### config.mk
export PLATFORM = asap7
export DESIGN_NAME = gb_wr_ctrl_rr
export DESIGN_NICKNAME = d
export VERILOG_FILES = /design/src/rtl/gb_wr_ctrl_rr.sv
export SDC_FILE = /design/constraint.sdc
export NUM_CORES = 1
export LEC_CHECK = 0
export ABC_AREA = 1
export BUFFER_PORTS_ARGS = -buffer_cell BUFx4_ASAP7_75t_R
export CORE_UTILIZATION = 54
export CORNER = WC
export DETAILED_ROUTE_END_ITERATION = 12
export GPL_TIMING_DRIVEN = 0
export PLACE_DENSITY = 0.87
export SYNTH_ARGS = -nofsm -noshare
export SYNTH_HDL_FRONTEND = slang
export SYNTH_SLANG_ARGS = --single-unit
### constraint.sdc
# times in ps, capacitances in fF
create_clock -name clk -period 755 [get_ports clk]
set_input_delay 37.75 -clock clk [delete_from_list [all_inputs] [get_ports clk]]
set_output_delay 37.75 -clock clk [all_outputs]
set_load 5 [all_outputs]
### src/rtl/gb_wr_ctrl_rr.sv
`default_nettype none
// ============================================================================
// Module  : gb_wr_ctrl_rr
// Brief   : Round-robin global-buffer SRAM write controller with windowed,
//           depth-wrapping write address generation.
// Revision: 1.0
// ============================================================================
module gb_wr_ctrl_rr #(
  parameter int SRAM_ADDRWIDTH = 9,
  parameter int NUM_REQ        = 16,
  parameter int ID_WIDTH       = 6
) (
  input  logic                      clk,
  input  logic                      rst_n,
  input  logic                      SRAM_config_start,
  input  logic [NUM_REQ-1:0]        Wr_Req,
  input  logic [SRAM_ADDRWIDTH-1:0] CFG_base_addr,
  input  logic [SRAM_ADDRWIDTH:0]   CFG_wr_len,
  input  logic                      IFSRAM_Conf_rdy,
  output logic                      SRAMIF_Conf_val,
  input  logic                      IFSRAM_Wr_val,
  output logic                      SRAMIF_Wr_rdy,
  output logic [ID_WIDTH-1:0]       SRAMIF_Wr_ID,
  output logic                      write_en,
  output logic [SRAM_ADDRWIDTH-1:0] addr_Wr,
  output logic                      write_SRAM_done,
  output logic [NUM_REQ-1:0]        Wr_Done,
  output logic [1:0]                State_Wr,
  output logic                      busy
);

  localparam int DEPTH = 2 ** SRAM_ADDRWIDTH;
  localparam int LW    = SRAM_ADDRWIDTH + 1;

  typedef enum logic [1:0] {
    WR_IDLE      = 2'b00,
    WR_REQ_READY = 2'b01,
    WR_WRITE     = 2'b11
  } state_t;

  state_t                    state_q;
  logic [SRAM_ADDRWIDTH-1:0] addr_q;
  logic [ID_WIDTH-1:0]       id_q;
  logic [ID_WIDTH-1:0]       last_grant_q;
  logic [LW-1:0]             cnt_q;
  logic [LW-1:0]             len_q;
  logic [NUM_REQ-1:0]        wr_done_q;

  logic                      grant_vld_d;
  logic [ID_WIDTH-1:0]       grant_d;
  logic [NUM_REQ-1:0]        req_rot;
  logic                      last_beat;

  // Search upward starting one past the previous winner, wrapping at NUM_REQ.
  always_comb begin
    grant_vld_d = 1'b0;
    grant_d     = '0;
    req_rot     = '0;
    for (int i = 1; i <= NUM_REQ; i++) begin
      req_rot = Wr_Req >> ((int'(last_grant_q) + i) % NUM_REQ);
      if (!grant_vld_d && req_rot[0]) begin
        grant_vld_d = 1'b1;
        grant_d     = ID_WIDTH'((int'(last_grant_q) + i) % NUM_REQ);
      end
    end
  end

  assign State_Wr        = state_q;
  assign busy            = (state_q != WR_IDLE);
  assign SRAMIF_Conf_val = (state_q == WR_REQ_READY);
  assign SRAMIF_Wr_rdy   = (state_q == WR_WRITE);
  assign write_en        = SRAMIF_Wr_rdy & IFSRAM_Wr_val;
  assign last_beat       = ((cnt_q + LW'(1)) == len_q);
  assign write_SRAM_done = write_en & last_beat & ~SRAM_config_start;
  assign SRAMIF_Wr_ID    = id_q;
  assign addr_Wr         = addr_q;
  assign Wr_Done         = wr_done_q;

  always_ff @(posedge clk or negedge rst_n) begin
    if (!rst_n) begin
      state_q      <= WR_IDLE;
      addr_q       <= '0;
      id_q         <= '0;
      last_grant_q <= ID_WIDTH'(NUM_REQ - 1);
      cnt_q        <= '0;
      len_q        <= '0;
      wr_done_q    <= '0;
    end else begin
      wr_done_q <= '0;
      if (SRAM_config_start) begin
        state_q      <= WR_IDLE;
        cnt_q        <= '0;
        addr_q       <= '0;
        last_grant_q <= ID_WIDTH'(NUM_REQ - 1);
      end else begin
        case (state_q)
          WR_IDLE: begin
            if (grant_vld_d) begin
              id_q         <= grant_d;
              last_grant_q <= grant_d;
              addr_q       <= CFG_base_addr;
              // A zero length encodes a full-depth transaction.
              len_q        <= (CFG_wr_len == '0) ? LW'(DEPTH) : CFG_wr_len;
              cnt_q        <= '0;
              state_q      <= WR_REQ_READY;
            end
          end
          WR_REQ_READY: begin
            if (IFSRAM_Conf_rdy) state_q <= WR_WRITE;
          end
          WR_WRITE: begin
            if (write_en) begin
              addr_q <= addr_q + 1'b1;
              cnt_q  <= cnt_q + 1'b1;
              if (last_beat) begin
                state_q   <= WR_IDLE;
                wr_done_q <= NUM_REQ'(1) << id_q;
              end
            end
          end
          default: state_q <= WR_IDLE;
        endcase
      end
    end
  end

endmodule
`default_nettype wire

==> reports/qor.txt, run 1 <==
=================================================================================
Clock net sink count                                                           55
Number of global-route vias before repair                                    6000
Number of buffer cells added on primary ports                                  75
Routed wire per std cell                                                 1.851 µm
Crit path from                                                       last_grant_q[1]
Leakage power summed over all cells                                       1238 nW
Number of hold violations in the final report                                   3
Critical path endpoint category                                          register
Wire length of the first global-routing pass                              2898 µm
FFs w/ async S/R, synth                                                    100.0%
Gr usage total                                                             10.75%
Commonest cells in the netlist                                       NOR2x1_ASAP7_75t_R (106), INVx1_ASAP7_75t_R (100), NAND2x1_ASAP7_75t_R (89)
Maximum buffer depth of the clock tree                                          2
Number of levels the H-tree was split into                                      2
Cell area after synthesis                                               81.98 µm²
Num CTS Buffers                                                                 5
Aggregate global routing overflow                                               0
Total of flip-flops plus latches after synthesis                               55
Core outline area                                                       148.9 µm²
Power density of the placed cells                                     7096 nW/µm²
Top-count cell post-synth                                            NOR2x1_ASAP7_75t_R
Max transition margin                                                      33.85%
Share of cells above drive strength 1                                      38.23%
Status                                                               finished, violations left
Register clock-pin slew on the reported worst setup and hold paths          47 ps
Area share of xor/xnor cells in the synthesized design                     6.651%
Final setup violation count                                                    39
Maximum fanout encountered on the critical timing path                          5
Leading area contributor after synthesis                             DFFASRHQNx1_ASAP7_75t_R
Total via count after detailed routing                                       6544
Cell variety after synth                                                       37
Worst voltage drop across the vdd grid                                   2.478 mV
Compound-gate portion of the synthesized area                              21.71%
Final layout net count                                                        944
Vias per Instance                                                           6.577
Area growth from synthesis to final layout                                 29.59%
Largest cells by area after synthesis                                DFFASRHQNx1_ASAP7_75t_R (25%), NOR2x1_ASAP7_75t_R (11%), NAND2x1_ASAP7_75t_R (9.5%)
Final setup margin                                                      -34.49 ps
Share of the yosys chip area belonging to registers                        25.43%
Fraction of the cycle the final worst path needs                           104.6%
Routed Antenna Nets                                                             0
FF-to-FF Start                                                       last_grant_q[1]
Maximum number of pins on one net before global-route repair                   56
Final Max Slew Viols                                                            0
Number of detailed-route iterations in the first pass                           4
Setup Total Neg Slack                                                    -1013 ps
Gp weighted congestion                                                     0.5936
Vertical extent of the die                                               14.32 µm
Adder-cell share of the synthesized area                                       0%
HP Class                                                             input pin to async pin
CTS root buf                                                         BUFx4_ASAP7_75t_R
Worst hold slack across all endpoints                                  -0.7239 ps
Overall power of the completed layout                                   0.7539 mW
Data arrival time of the critical path                                     873 ps
Ports                                                                          78
Most used DFF post-synth                                             DFFASRHQNx1_ASAP7_75t_R
Count of antenna diodes in the layout                                           0
Total die area                                                          205.1 µm²
Actual transition at the worst max-transition pin                        211.7 ps
Area share of and/or/nand/nor cells after synthesis                        36.51%
Portion of synthesized cell area occupied by the leading cell type         25.43%
CP required                                                                838 ps
Upper clock frequency limit                                              1267 MHz
Min Tclk post-route                                                      789.5 ps
Setup skew after layout                                                  7.069 ps
Violations in the final reports                                      hold timing, setup timing
TritonCTS clock tree                                                        built
Detailed Route Iter0 Violations                                                81
Count of yosys warnings during synthesis                                        1
Skew-Pair Late Insertion Delay                                              87 ps
HPWL Detailed                                                             1337 µm
Number of design rule violations left after detail routing                      0
Std-Cell Rows                                                                  45
Post-synthesis instance total                                                 685
Total routed wirelength                                                   1842 µm
Max-cap check violation count                                                   0
Path type of the worst setup path                                    register to register
Average cell area after synthesis                                      0.1197 µm²
Launching element type of the critical path                              register
Combinational family with the most area after synthesis              simple AND/OR/NAND/NOR gates
Initial cell density of the core                                           55.05%
Worst reg2reg path depth                                                       20
Unrepaired setup endpoints after global routing                               yes
Die X                                                                    14.32 µm
=================================================================================
-- where the power goes --
part	leakage [nW]	internal, mW	switching, mW	total, mW
sequential	116	0.0753	0.0177	0.0931
clock	12.6	0.0113	0.0224	0.0337
combinational	1110	0.266	0.360	0.627
total	1240	0.352	0.400	0.754
-- metal layers --
| metal | GRT usage, % | vias up | routed length [µm] | part of all wire (%) |
|---|---|---|---|---|
| M1 | - | 2556 | - | - |
| M2 | 23.64 | 3512 | 612 | 33 |
| M3 | 23.47 | 411 | 993 | 54 |
| M4 | 1.836 | 65 | 180 | 9.8 |
| M5 | 2.870 | 0 | 55 | 3.0 |
| M6 | 0 | 0 | 0 | 0 |
| M7 | 0 | - | 0 | 0 |
-- final timing paths --
check                                  endpoint  slack (ps)
worst min-delay path                 addr_Wr[0]        -0.7
min in group clk                    State_Wr[0]           9
worst min register to register         cnt_q[3]          80
worst max register to register       addr_Wr[8]         -34
worst max-delay path                 addr_Wr[8]         -34
max in group asynchronous       last_grant_q[0]         641
-- layout make-up --
type | count | area (µm²)
clock buffers | 5 | 0.5103
plain buffers | 25 | 3.528
fillers | 692 | 42.69
repair buffers | 156 | 14.99
clock inverters | 3 | 0.4811
flip-flops and latches | 55 | 20.85
inverters | 107 | 5.045
multi-input cells | 497 | 55.72
well taps | 90 | 2.624
tie cells | 57 | 2.493
-- metrics by stage --
| step | hold WS [ps] | cells | setup WS, ps | instance area [µm²] | utilization [%] |
|---|---|---|---|---|---|
| after floorplan | -5.092 | 740 | -81.09 | 85.05 | - |
| after CTS | 4.901 | 979 | -25.31 | 104.2 | 69.95 |
| after detailed placement | 81.71 | 905 | -161.3 | 95.32 | 64.00 |
| final | -0.7239 | 995 | -34.49 | 106.2 | 71.34 |
| after global routing | 3.991 | 995 | -60.58 | 106.2 | 71.34 |
| after global placement | 81.17 | 905 | -159.1 | 95.32 | 64.00 |
-- kinds of logic after synthesis --
| group | count (synthesis) |
|---|---|
| AOI/OAI and AO/OA | 162 |
| xor gates and xnor gates | 34 |
| buffers and inverters | 132 |
| DFF | 55 |
| other | 2 |
| and+or+nand+nor | 300 |
-- flip-flops by register name, indices dropped and copies added (netlist names) --
name	cells
addr_Wr	9
SRAMIF_Wr_ID	4
cnt_q	10
last_grant_q	4
len_q	10
State_Wr	2
Wr_Done	16
-- timing repair --
action | 4_1_cts | 5_1_grt
hold buffers | 11 | 0
setup buffers | 49 | 16
gates resized for setup | 61 | 19
endpoints found under the hold margin | 66 | 0
pin swaps | 30 | 22
cloned | 6 | 0
setup endpoints to repair | 39 | 40
-- cells in the final DEF, fill, tap and decap left out, drive strengths merged, types with 6 or more instances in the layout --
cell type / synthesis / final
OAI21: 51 / 51
AND4: 6 / 6
OR4: 11 / 11
NAND2: 92 / 92
TIEHI: 1 / 55
DFFASRHQN: 55 / 55
AND2: 28 / 28
OA21: 30 / 30
AND3: 15 / 15
NOR2: 110 / 110
NOR3: 11 / 11
AO21: 32 / 32
XNOR2: 6 / 7
NAND3: 15 / 15
INV: 107 / 109
AOI21: 44 / 44
OR3: 9 / 9
XOR2: 28 / 28
BUF: 25 / 186
-- worst max-delay path: stages (launching register included) --
cell and delay, ps:
DFFASRHQNx1_ASAP7_75t_R 120, BUFx6f_ASAP7_75t_R 45, BUFx6f_ASAP7_75t_R 27, XNOR2x1_ASAP7_75t_R 49, NAND2x1_ASAP7_75t_R 43, AOI21x1_ASAP7_75t_R 30, OAI21x1_ASAP7_75t_R 32, NAND2x2_ASAP7_75t_R 24
NAND3x2_ASAP7_75t_R 34, NOR3x2_ASAP7_75t_R 35, NAND3x2_ASAP7_75t_R 33, NOR3x2_ASAP7_75t_R 32, NAND3x2_ASAP7_75t_R 40, NOR2x1_ASAP7_75t_R 32, NAND2x1_ASAP7_75t_R 35, NOR2x2_ASAP7_75t_R 32
NAND3x2_ASAP7_75t_R 31, AOI21x1_ASAP7_75t_R 27, BUFx3_ASAP7_75t_R 41, OAI21x1_ASAP7_75t_R 21, NAND2x1_ASAP7_75t_R 18
(Power assumes the default switching activity.)
==> run 2, diff against run 1 <==
--- a/config.mk
+++ b/config.mk
@@ -6,10 +6,10 @@
 export NUM_CORES = 1
 export LEC_CHECK = 0
 export ABC_AREA = 1
-export BUFFER_PORTS_ARGS = -buffer_cell BUFx4_ASAP7_75t_R
-export CORE_UTILIZATION = 54
+export CORE_UTILIZATION = 58
 export CORNER = WC
 export DETAILED_ROUTE_END_ITERATION = 12
+export DONT_BUFFER_PORTS = 1
 export GPL_TIMING_DRIVEN = 0
 export PLACE_DENSITY = 0.87
 export SYNTH_ARGS = -nofsm -noshare
==> run 2 against run 1 <==
Critical endpoint is now SRAMIF_Wr_ID[0]. Die area down 5.9%. Power shrank 3.1%. Via count shrank 0.35%. Setup slack gained 20 ps. Critical path type unchanged. Cell count decreased by 5.4%. The flow finishes with violations (setup timing). Design area is 5.5% lower. Critical path depth did not move. Clock skew increased by 0.67 ps. Flip-flop and latch count unchanged. Highest routed layer is now M7.
==> reports/qor.txt, run 2 (synthesis results as in run 1) <==
=================================================================================
Crit path largest cell delay                                               102 ps
DRT M2 WL                                                                  587 µm
Number of buffer cells added on primary ports                                   0
Initial cell density of the core                                           59.71%
Std-Cell Rows                                                                  43
Gr usage total                                                             11.96%
Aggregate global routing overflow                                               0
Total die area                                                          192.9 µm²
Most common cell after layout, fill and taps aside                   INVx1_ASAP7_75t_R
Launching element type of the critical path                              register
Violations in the final reports                                      setup timing
Die X                                                                    13.89 µm
CTS root buf                                                         BUFx4_ASAP7_75t_R
CP required                                                                846 ps
Setup Total Neg Slack                                                   -273.3 ps
Cell chain of the critical path                                      BUFx6f -> XOR2x2 -> BUFx6f -> NOR2x1 -> OAI21x1 -> AOI21x1 -> NOR2x2 -> NAND3x2 -> NOR3x2 -> NAND3x2 -> NOR3x2 -> NAND3x2 -> NOR2x1 -> BUFx2 -> BUFx2 -> NAND2x1 -> AND4x1 -> NAND2x1 -> AOI21x1 -> NOR2x1
Leakage power summed over all cells                                       1080 nW
Area growth from synthesis to final layout                                 22.52%
Max transition margin                                                      48.84%
Wire length of the first global-routing pass                              2994 µm
Final std cell area, no fill                                            100.4 µm²
Post-Place Cell Area                                                    87.55 µm²
Number of levels the H-tree was split into                                      2
Number of detailed-route iterations in the first pass                           4
Min Tclk post-route                                                      769.3 ps
Skew-Pair Late Insertion Delay                                              89 ps
Maximum buffer depth of the clock tree                                          2
Path type of the worst setup path                                    register to register
Number of global-route vias before repair                                    6167
HPWL Detailed                                                             1352 µm
Wire length on M4                                                          200 µm
HP Class                                                             input pin to register
Detailed Route Iter0 Violations                                               111
Power density of the placed cells                                     7275 nW/µm²
Slowest cell on crit path                                            DFFASRHQNx1_ASAP7_75t_R
Unrepaired setup endpoints after global routing                               yes
Highest-count cells in the layout ignoring fill and taps             INVx1_ASAP7_75t_R (97), BUFx2_ASAP7_75t_R (94), NOR2x1_ASAP7_75t_R (91), NAND2x1_ASAP7_75t_R (74)
Final setup margin                                                      -14.30 ps
Max-cap check violation count                                                   0
Total routed wirelength                                                   1941 µm
Actual transition at the worst max-transition pin                        163.7 ps
Final Instance Count excl. Fillers                                            941
Maximum number of pins on one net before global-route repair                   56
Data arrival time of the critical path                                     860 ps
Num CTS Buffers                                                                 5
Flip-flop count of the largest register after layout                           16
Clock net sink count                                                           55
Register clock-pin slew on the reported worst setup and hold paths          51 ps
Total via count after detailed routing                                       6521
Vias per Instance                                                           6.930
Final Max Slew Viols                                                            0
TritonCTS clock tree                                                        built
Overall power of the completed layout                                   0.7308 mW
Routed Antenna Nets                                                             0
Number of hold violations in the final report                                   0
Final setup violation count                                                    35
Vertical extent of the die                                               13.89 µm
Routed wire per std cell                                                 2.063 µm
Count of antenna diodes in the layout                                           0
Number of placed instances with taps included                                 826
Upper clock frequency limit                                              1300 MHz
Post-placement setup slack                                              -168.5 ps
Critical path endpoint category                                          register
Ports                                                                          78
Worst voltage drop across the vdd grid                                   3.517 mV
Gp weighted congestion                                                     0.5984
Final layout net count                                                        894
Core outline area                                                       137.3 µm²
Maximum fanout encountered on the critical timing path                         11
Fraction of the cycle the final worst path needs                           101.9%
Status                                                               finished, violations left
Share of cells above drive strength 1                                      34.04%
Setup skew after layout                                                  7.738 ps
Total M3 wirelength after detailed routing                                1070 µm
Number of design rule violations left after detail routing                      0
=================================================================================
run 2: changes by cell type in the layout (fill, tap and decap cells not counted), sizes merged:
cell,delta
BUF,-50
CKINVDC,+1
INV,-1
run 2: power by group:
part	internal [mW]	switching (mW)	leakage [nW]
clock network	0.0118	0.0244	13.4
logic	0.247	0.355	951
registers	0.0753	0.0168	116
total	0.334	0.396	1080
run 2: critical path, delay by kind of cell (launching register included):
| kind | cells | cell delay (ps) |
|---|---|---|
| buffers and inverters | 4 | 150 |
| and+or+nand+nor | 12 | 374 |
| xor gates and xnor gates | 1 | 55 |
| DFF | 1 | 102 |
| AOI/OAI and AO/OA | 3 | 80 |
run 2: layer usage:
metal	share of wire [%]	vias up	GRT usage, %
M7	0.21	-	0.2070
M6	0	2	0
M5	4.0	2	3.211
M4	10	86	1.867
M3	55	464	28.15
M2	30	3510	24.11
M1	-	2457	-
run 2: final cells by class:
cell class	instances	area, µm²
buffer	25	3.966
clock buffer	5	0.5103
clock inverter	3	0.7290
fill	582	36.86
inverter	107	5.059
multi-input combinational	497	55.26
sequential	55	20.85
tap	86	2.508
tie	57	2.493
timing repair buffer	106	9.069
run 2: worst paths after layout:
| kind | from | end | slack [ps] | cells after the start |
|---|---|---|---|---|
| min reg2reg | cnt_q[5] | cnt_q[5] | 83 | 1 |
| max | last_grant_q[1] | SRAMIF_Wr_ID[0] | -14 | 20 |
| min in group asynchronous | rst_n | len_q[1] | 11 | 3 |
| min | CFG_wr_len[8] | len_q[8] | 5 | 3 |
| max in group asynchronous | rst_n | last_grant_q[0] | 678 | 3 |
| max reg2reg | last_grant_q[1] | SRAMIF_Wr_ID[0] | -14 | 20 |
run 2: repair_timing:
action	CTS	global route
hold buffers	45	2
pin swaps	29	20
endpoints found under the setup margin	39	51
setup buffers	46	9
endpoints found under the hold margin	85	2
cloned	2	3
run 2: metrics by stage:
stage                     util (%)  hold slack, ps
after floorplan                  -          -5.092
after global routing         73.15          0.4618
after detailed placement     63.77           8.144
final                        73.15           5.315
after CTS                    70.87           2.873
after global placement       63.77           6.237
==> run 3, diff against run 2 <==
--- a/config.mk
+++ b/config.mk
@@ -6,6 +6,7 @@
 export NUM_CORES = 1
 export LEC_CHECK = 0
 export ABC_AREA = 1
+export CORE_MARGIN = 1.5
 export CORE_UTILIZATION = 58
 export CORNER = WC
 export DETAILED_ROUTE_END_ITERATION = 12
==> run 3 against run 2 <==
The run still ends with setup timing unresolved. Clock power decreased by 3%. Largest power group unchanged. Die area grew 15%. Hold slack worse by 1.1 ps. Design area fell by 1.5%. Combinational power shrank 3%. Fmax down 2.4%. Sequential share of layout area rose by 0.31 points. Wire length is 3.1% lower. Critical endpoint unchanged. Critical path type unchanged. Cell count down 1.6%. Sequential power is essentially flat.
==> reports/qor.txt, run 3 (synthesis results as in run 1) <==
=================================================================================
Status                                                               finished, violations left
Violations in the final reports                                      setup timing
Total M3 wirelength after detailed routing                                1026 µm
Routed Antenna Nets                                                             0
Number of design rule violations left after detail routing                      0
Area growth from synthesis to final layout                                 20.72%
Cell Int Power                                                          0.3226 mW
Max transition margin                                                      47.43%
Worst voltage drop across the vdd grid                                   3.445 mV
Flip-flop count of the largest register after layout                           16
Maximum buffer depth of the clock tree                                          2
End point of the most critical hold path                               addr_Wr[3]
Total routed wirelength                                                   1881 µm
Initial cell density of the core                                           59.71%
Core outline area                                                       137.3 µm²
Path type of the worst setup path                                    register to register
Most common cell after layout, fill and taps aside                   INVx1_ASAP7_75t_R
Worst hold slack across all endpoints                                    4.228 ps
Data arrival time of the critical path                                     877 ps
CP required                                                                844 ps
Final Max Slew Viols                                                            0
DRT M2 WL                                                                  600 µm
Switching component of the power                                        0.3898 mW
Number of detailed-route iterations in the first pass                           5
Upper clock frequency limit                                              1269 MHz
Number of hold violations in the final report                                   0
Number of buffer cells added on primary ports                                   0
Total die area                                                          221.7 µm²
Post-placement setup slack                                              -166.5 ps
Number of global-route vias before repair                                    6071
Share of power burned in combinational logic                                82.1%
Final Instance Count excl. Fillers                                            926
Final setup violation count                                                    37
Routed wire per std cell                                                 2.031 µm
Detailed Route Iter0 Violations                                                81
Vertical extent of the die                                               14.89 µm
Critical path endpoint category                                          register
Part of the total power dissipated in sequential elements                   12.9%
Wire length of the first global-routing pass                              2970 µm
Final setup margin                                                      -33.07 ps
Leakage power summed over all cells                                       1046 nW
Num CTS Buffers                                                                 5
Busiest layer in global routing                                                M3
R2R setup slack                                                            -33 ps
Maximum number of pins on one net before global-route repair                   56
Die X                                                                    14.89 µm
Vias per Instance                                                           6.895
Max-cap check violation count                                                   0
Power density of the placed cells                                     7209 nW/µm²
Worst reg2reg path endpoint                                          SRAMIF_Wr_ID[0]
Wire length on M4                                                          170 µm
Highest-count cells in the layout ignoring fill and taps             INVx1_ASAP7_75t_R (98), NOR2x1_ASAP7_75t_R (89), BUFx2_ASAP7_75t_R (82), NAND2x1_ASAP7_75t_R (72)
Actual transition at the worst max-transition pin                        168.2 ps
Gp weighted congestion                                                     0.6043
TritonCTS clock tree                                                        built
Worst reg2reg path depth                                                       21
Share of cells above drive strength 1                                      33.33%
Min Tclk post-route                                                      788.1 ps
M4 track demand over resource                                              1.790%
Launching element type of the critical path                              register
Std-Cell Rows                                                                  43
Aggregate global routing overflow                                               0
Clock net sink count                                                           55
M3 usage                                                                   23.15%
Skew-Pair Late Insertion Delay                                              88 ps
Unrepaired setup endpoints after global routing                               yes
Clock network fraction of total power                                        4.9%
Hold_sp                                                              CFG_base_addr[3]
Ports                                                                          78
Number of cells on the worst hold path                                          4
Number of levels the H-tree was split into                                      2
CTS root buf                                                         BUFx4_ASAP7_75t_R
Maximum fanout encountered on the critical timing path                          7
Gr usage total                                                             10.07%
FF-to-FF Start                                                       last_grant_q[1]
Register clock-pin slew on the reported worst setup and hold paths          49 ps
HP Class                                                             input pin to register
Switching power as a share of total power                                  54.63%
Count of antenna diodes in the layout                                           0
Setup Total Neg Slack                                                   -778.4 ps
Fraction of the cycle the final worst path needs                           104.4%
Number of placed instances with taps included                                 826
Global-route track usage on M2                                             20.27%
HPWL Detailed                                                             1370 µm
Final layout net count                                                        879
Total via count after detailed routing                                       6385
Setup skew after layout                                                  6.243 ps
=================================================================================
## run 3: cell types whose count changed in the layout (fill, tap and decap cells not counted), moves of 2 or more
cell and delta:
BUFx3_ASAP7_75t_R -3, BUFx6f_ASAP7_75t_R +4, NOR2x1_ASAP7_75t_R -2, BUFx12f_ASAP7_75t_R -4
NAND2x2_ASAP7_75t_R +2, NAND2x1_ASAP7_75t_R -2, INVx4_ASAP7_75t_R -2, BUFx2_ASAP7_75t_R -12
INVx3_ASAP7_75t_R +2, NOR2x2_ASAP7_75t_R +2
## run 3: metal layers
layer	share of wire, %	vias to the layer above
M3	55	416
M1	-	2426
M2	32	3474
M5	4.4	0
M6	0	0
M7	0	-
M4	9.0	69
## run 3: worst max path at each step
stage | start | end | cells after the start
2_1_floorplan | last_grant_q[2] | SRAMIF_Wr_ID[2] | 18
3_3_place_gp | last_grant_q[2] | addr_Wr[3] | 18
3_5_place_dp | last_grant_q[2] | addr_Wr[3] | 18
4_1_cts | last_grant_q[1] | addr_Wr[7] | 20
5_1_grt | last_grant_q[0] | last_grant_q[0] | 21
6_report | last_grant_q[1] | SRAMIF_Wr_ID[0] | 21
## run 3: repair_timing
item | CTS | global route
hold endpoints to repair | 84 | 0
gates cloned | 4 | 0
setup endpoints to repair | 39 | 51
pin swaps | 18 | 14
setup buffers | 37 | 9
hold buffers | 42 | 0
## run 3: metrics by stage
step	instance area, µm²	power (mW)	utilization [%]
detailed placement	87.55	0.6023	63.77
global route	98.97	0.7396	72.08
CTS	97.02	0.6897	70.66
finish	98.97	0.7134	72.08
global placement	87.55	0.5929	63.77
floorplan	85.05	0.5526	-
## run 3: final cells by class
type | instances | area [µm²]
plain buffers | 25 | 3.470
inverters | 107 | 4.972
tie cells | 57 | 2.493
repair buffers | 92 | 8.077
clock inverters | 3 | 0.7290
multi-input cells | 496 | 55.36
flip-flops and latches | 55 | 20.85
well taps | 86 | 2.508
clock buffers | 5 | 0.5103
fillers | 560 | 38.33
## run 3: power by group through the flow
| stage | combinational, mW | clock (mW) | sequential (mW) |
|---|---|---|---|
| 2_1_floorplan | 0.462 | 0 | 0.0903 |
| 3_3_place_gp | 0.501 | 0 | 0.0917 |
| 3_5_place_dp | 0.510 | 0 | 0.0923 |
| 4_1_cts | 0.564 | 0.0355 | 0.0904 |
| 5_1_grt | 0.609 | 0.0373 | 0.0935 |
| 6_report | 0.586 | 0.0351 | 0.0924 |
## run 3: critical path, cell delays in order (launching register included)
cell and delay [ps]:
DFFASRHQNx1_ASAP7_75t_R 108, BUFx6f_ASAP7_75t_R 43, NOR2x2_ASAP7_75t_R 23, INVx1_ASAP7_75t_R 25, NAND2x2_ASAP7_75t_R 36, INVx3_ASAP7_75t_R 37, OAI21x1_ASAP7_75t_R 30, AOI21x1_ASAP7_75t_R 34
NOR2x2_ASAP7_75t_R 32, NAND3x2_ASAP7_75t_R 38, NOR3x2_ASAP7_75t_R 34, NAND3x2_ASAP7_75t_R 31, NOR3x2_ASAP7_75t_R 30, NAND3x2_ASAP7_75t_R 37, NOR2x1_ASAP7_75t_R 31, NAND2x1_ASAP7_75t_R 37
NOR2x2_ASAP7_75t_R 32, BUFx3_ASAP7_75t_R 43, NAND2x2_ASAP7_75t_R 23, NAND2x1_ASAP7_75t_R 20, AOI21x1_ASAP7_75t_R 32, NOR2x1_ASAP7_75t_R 25
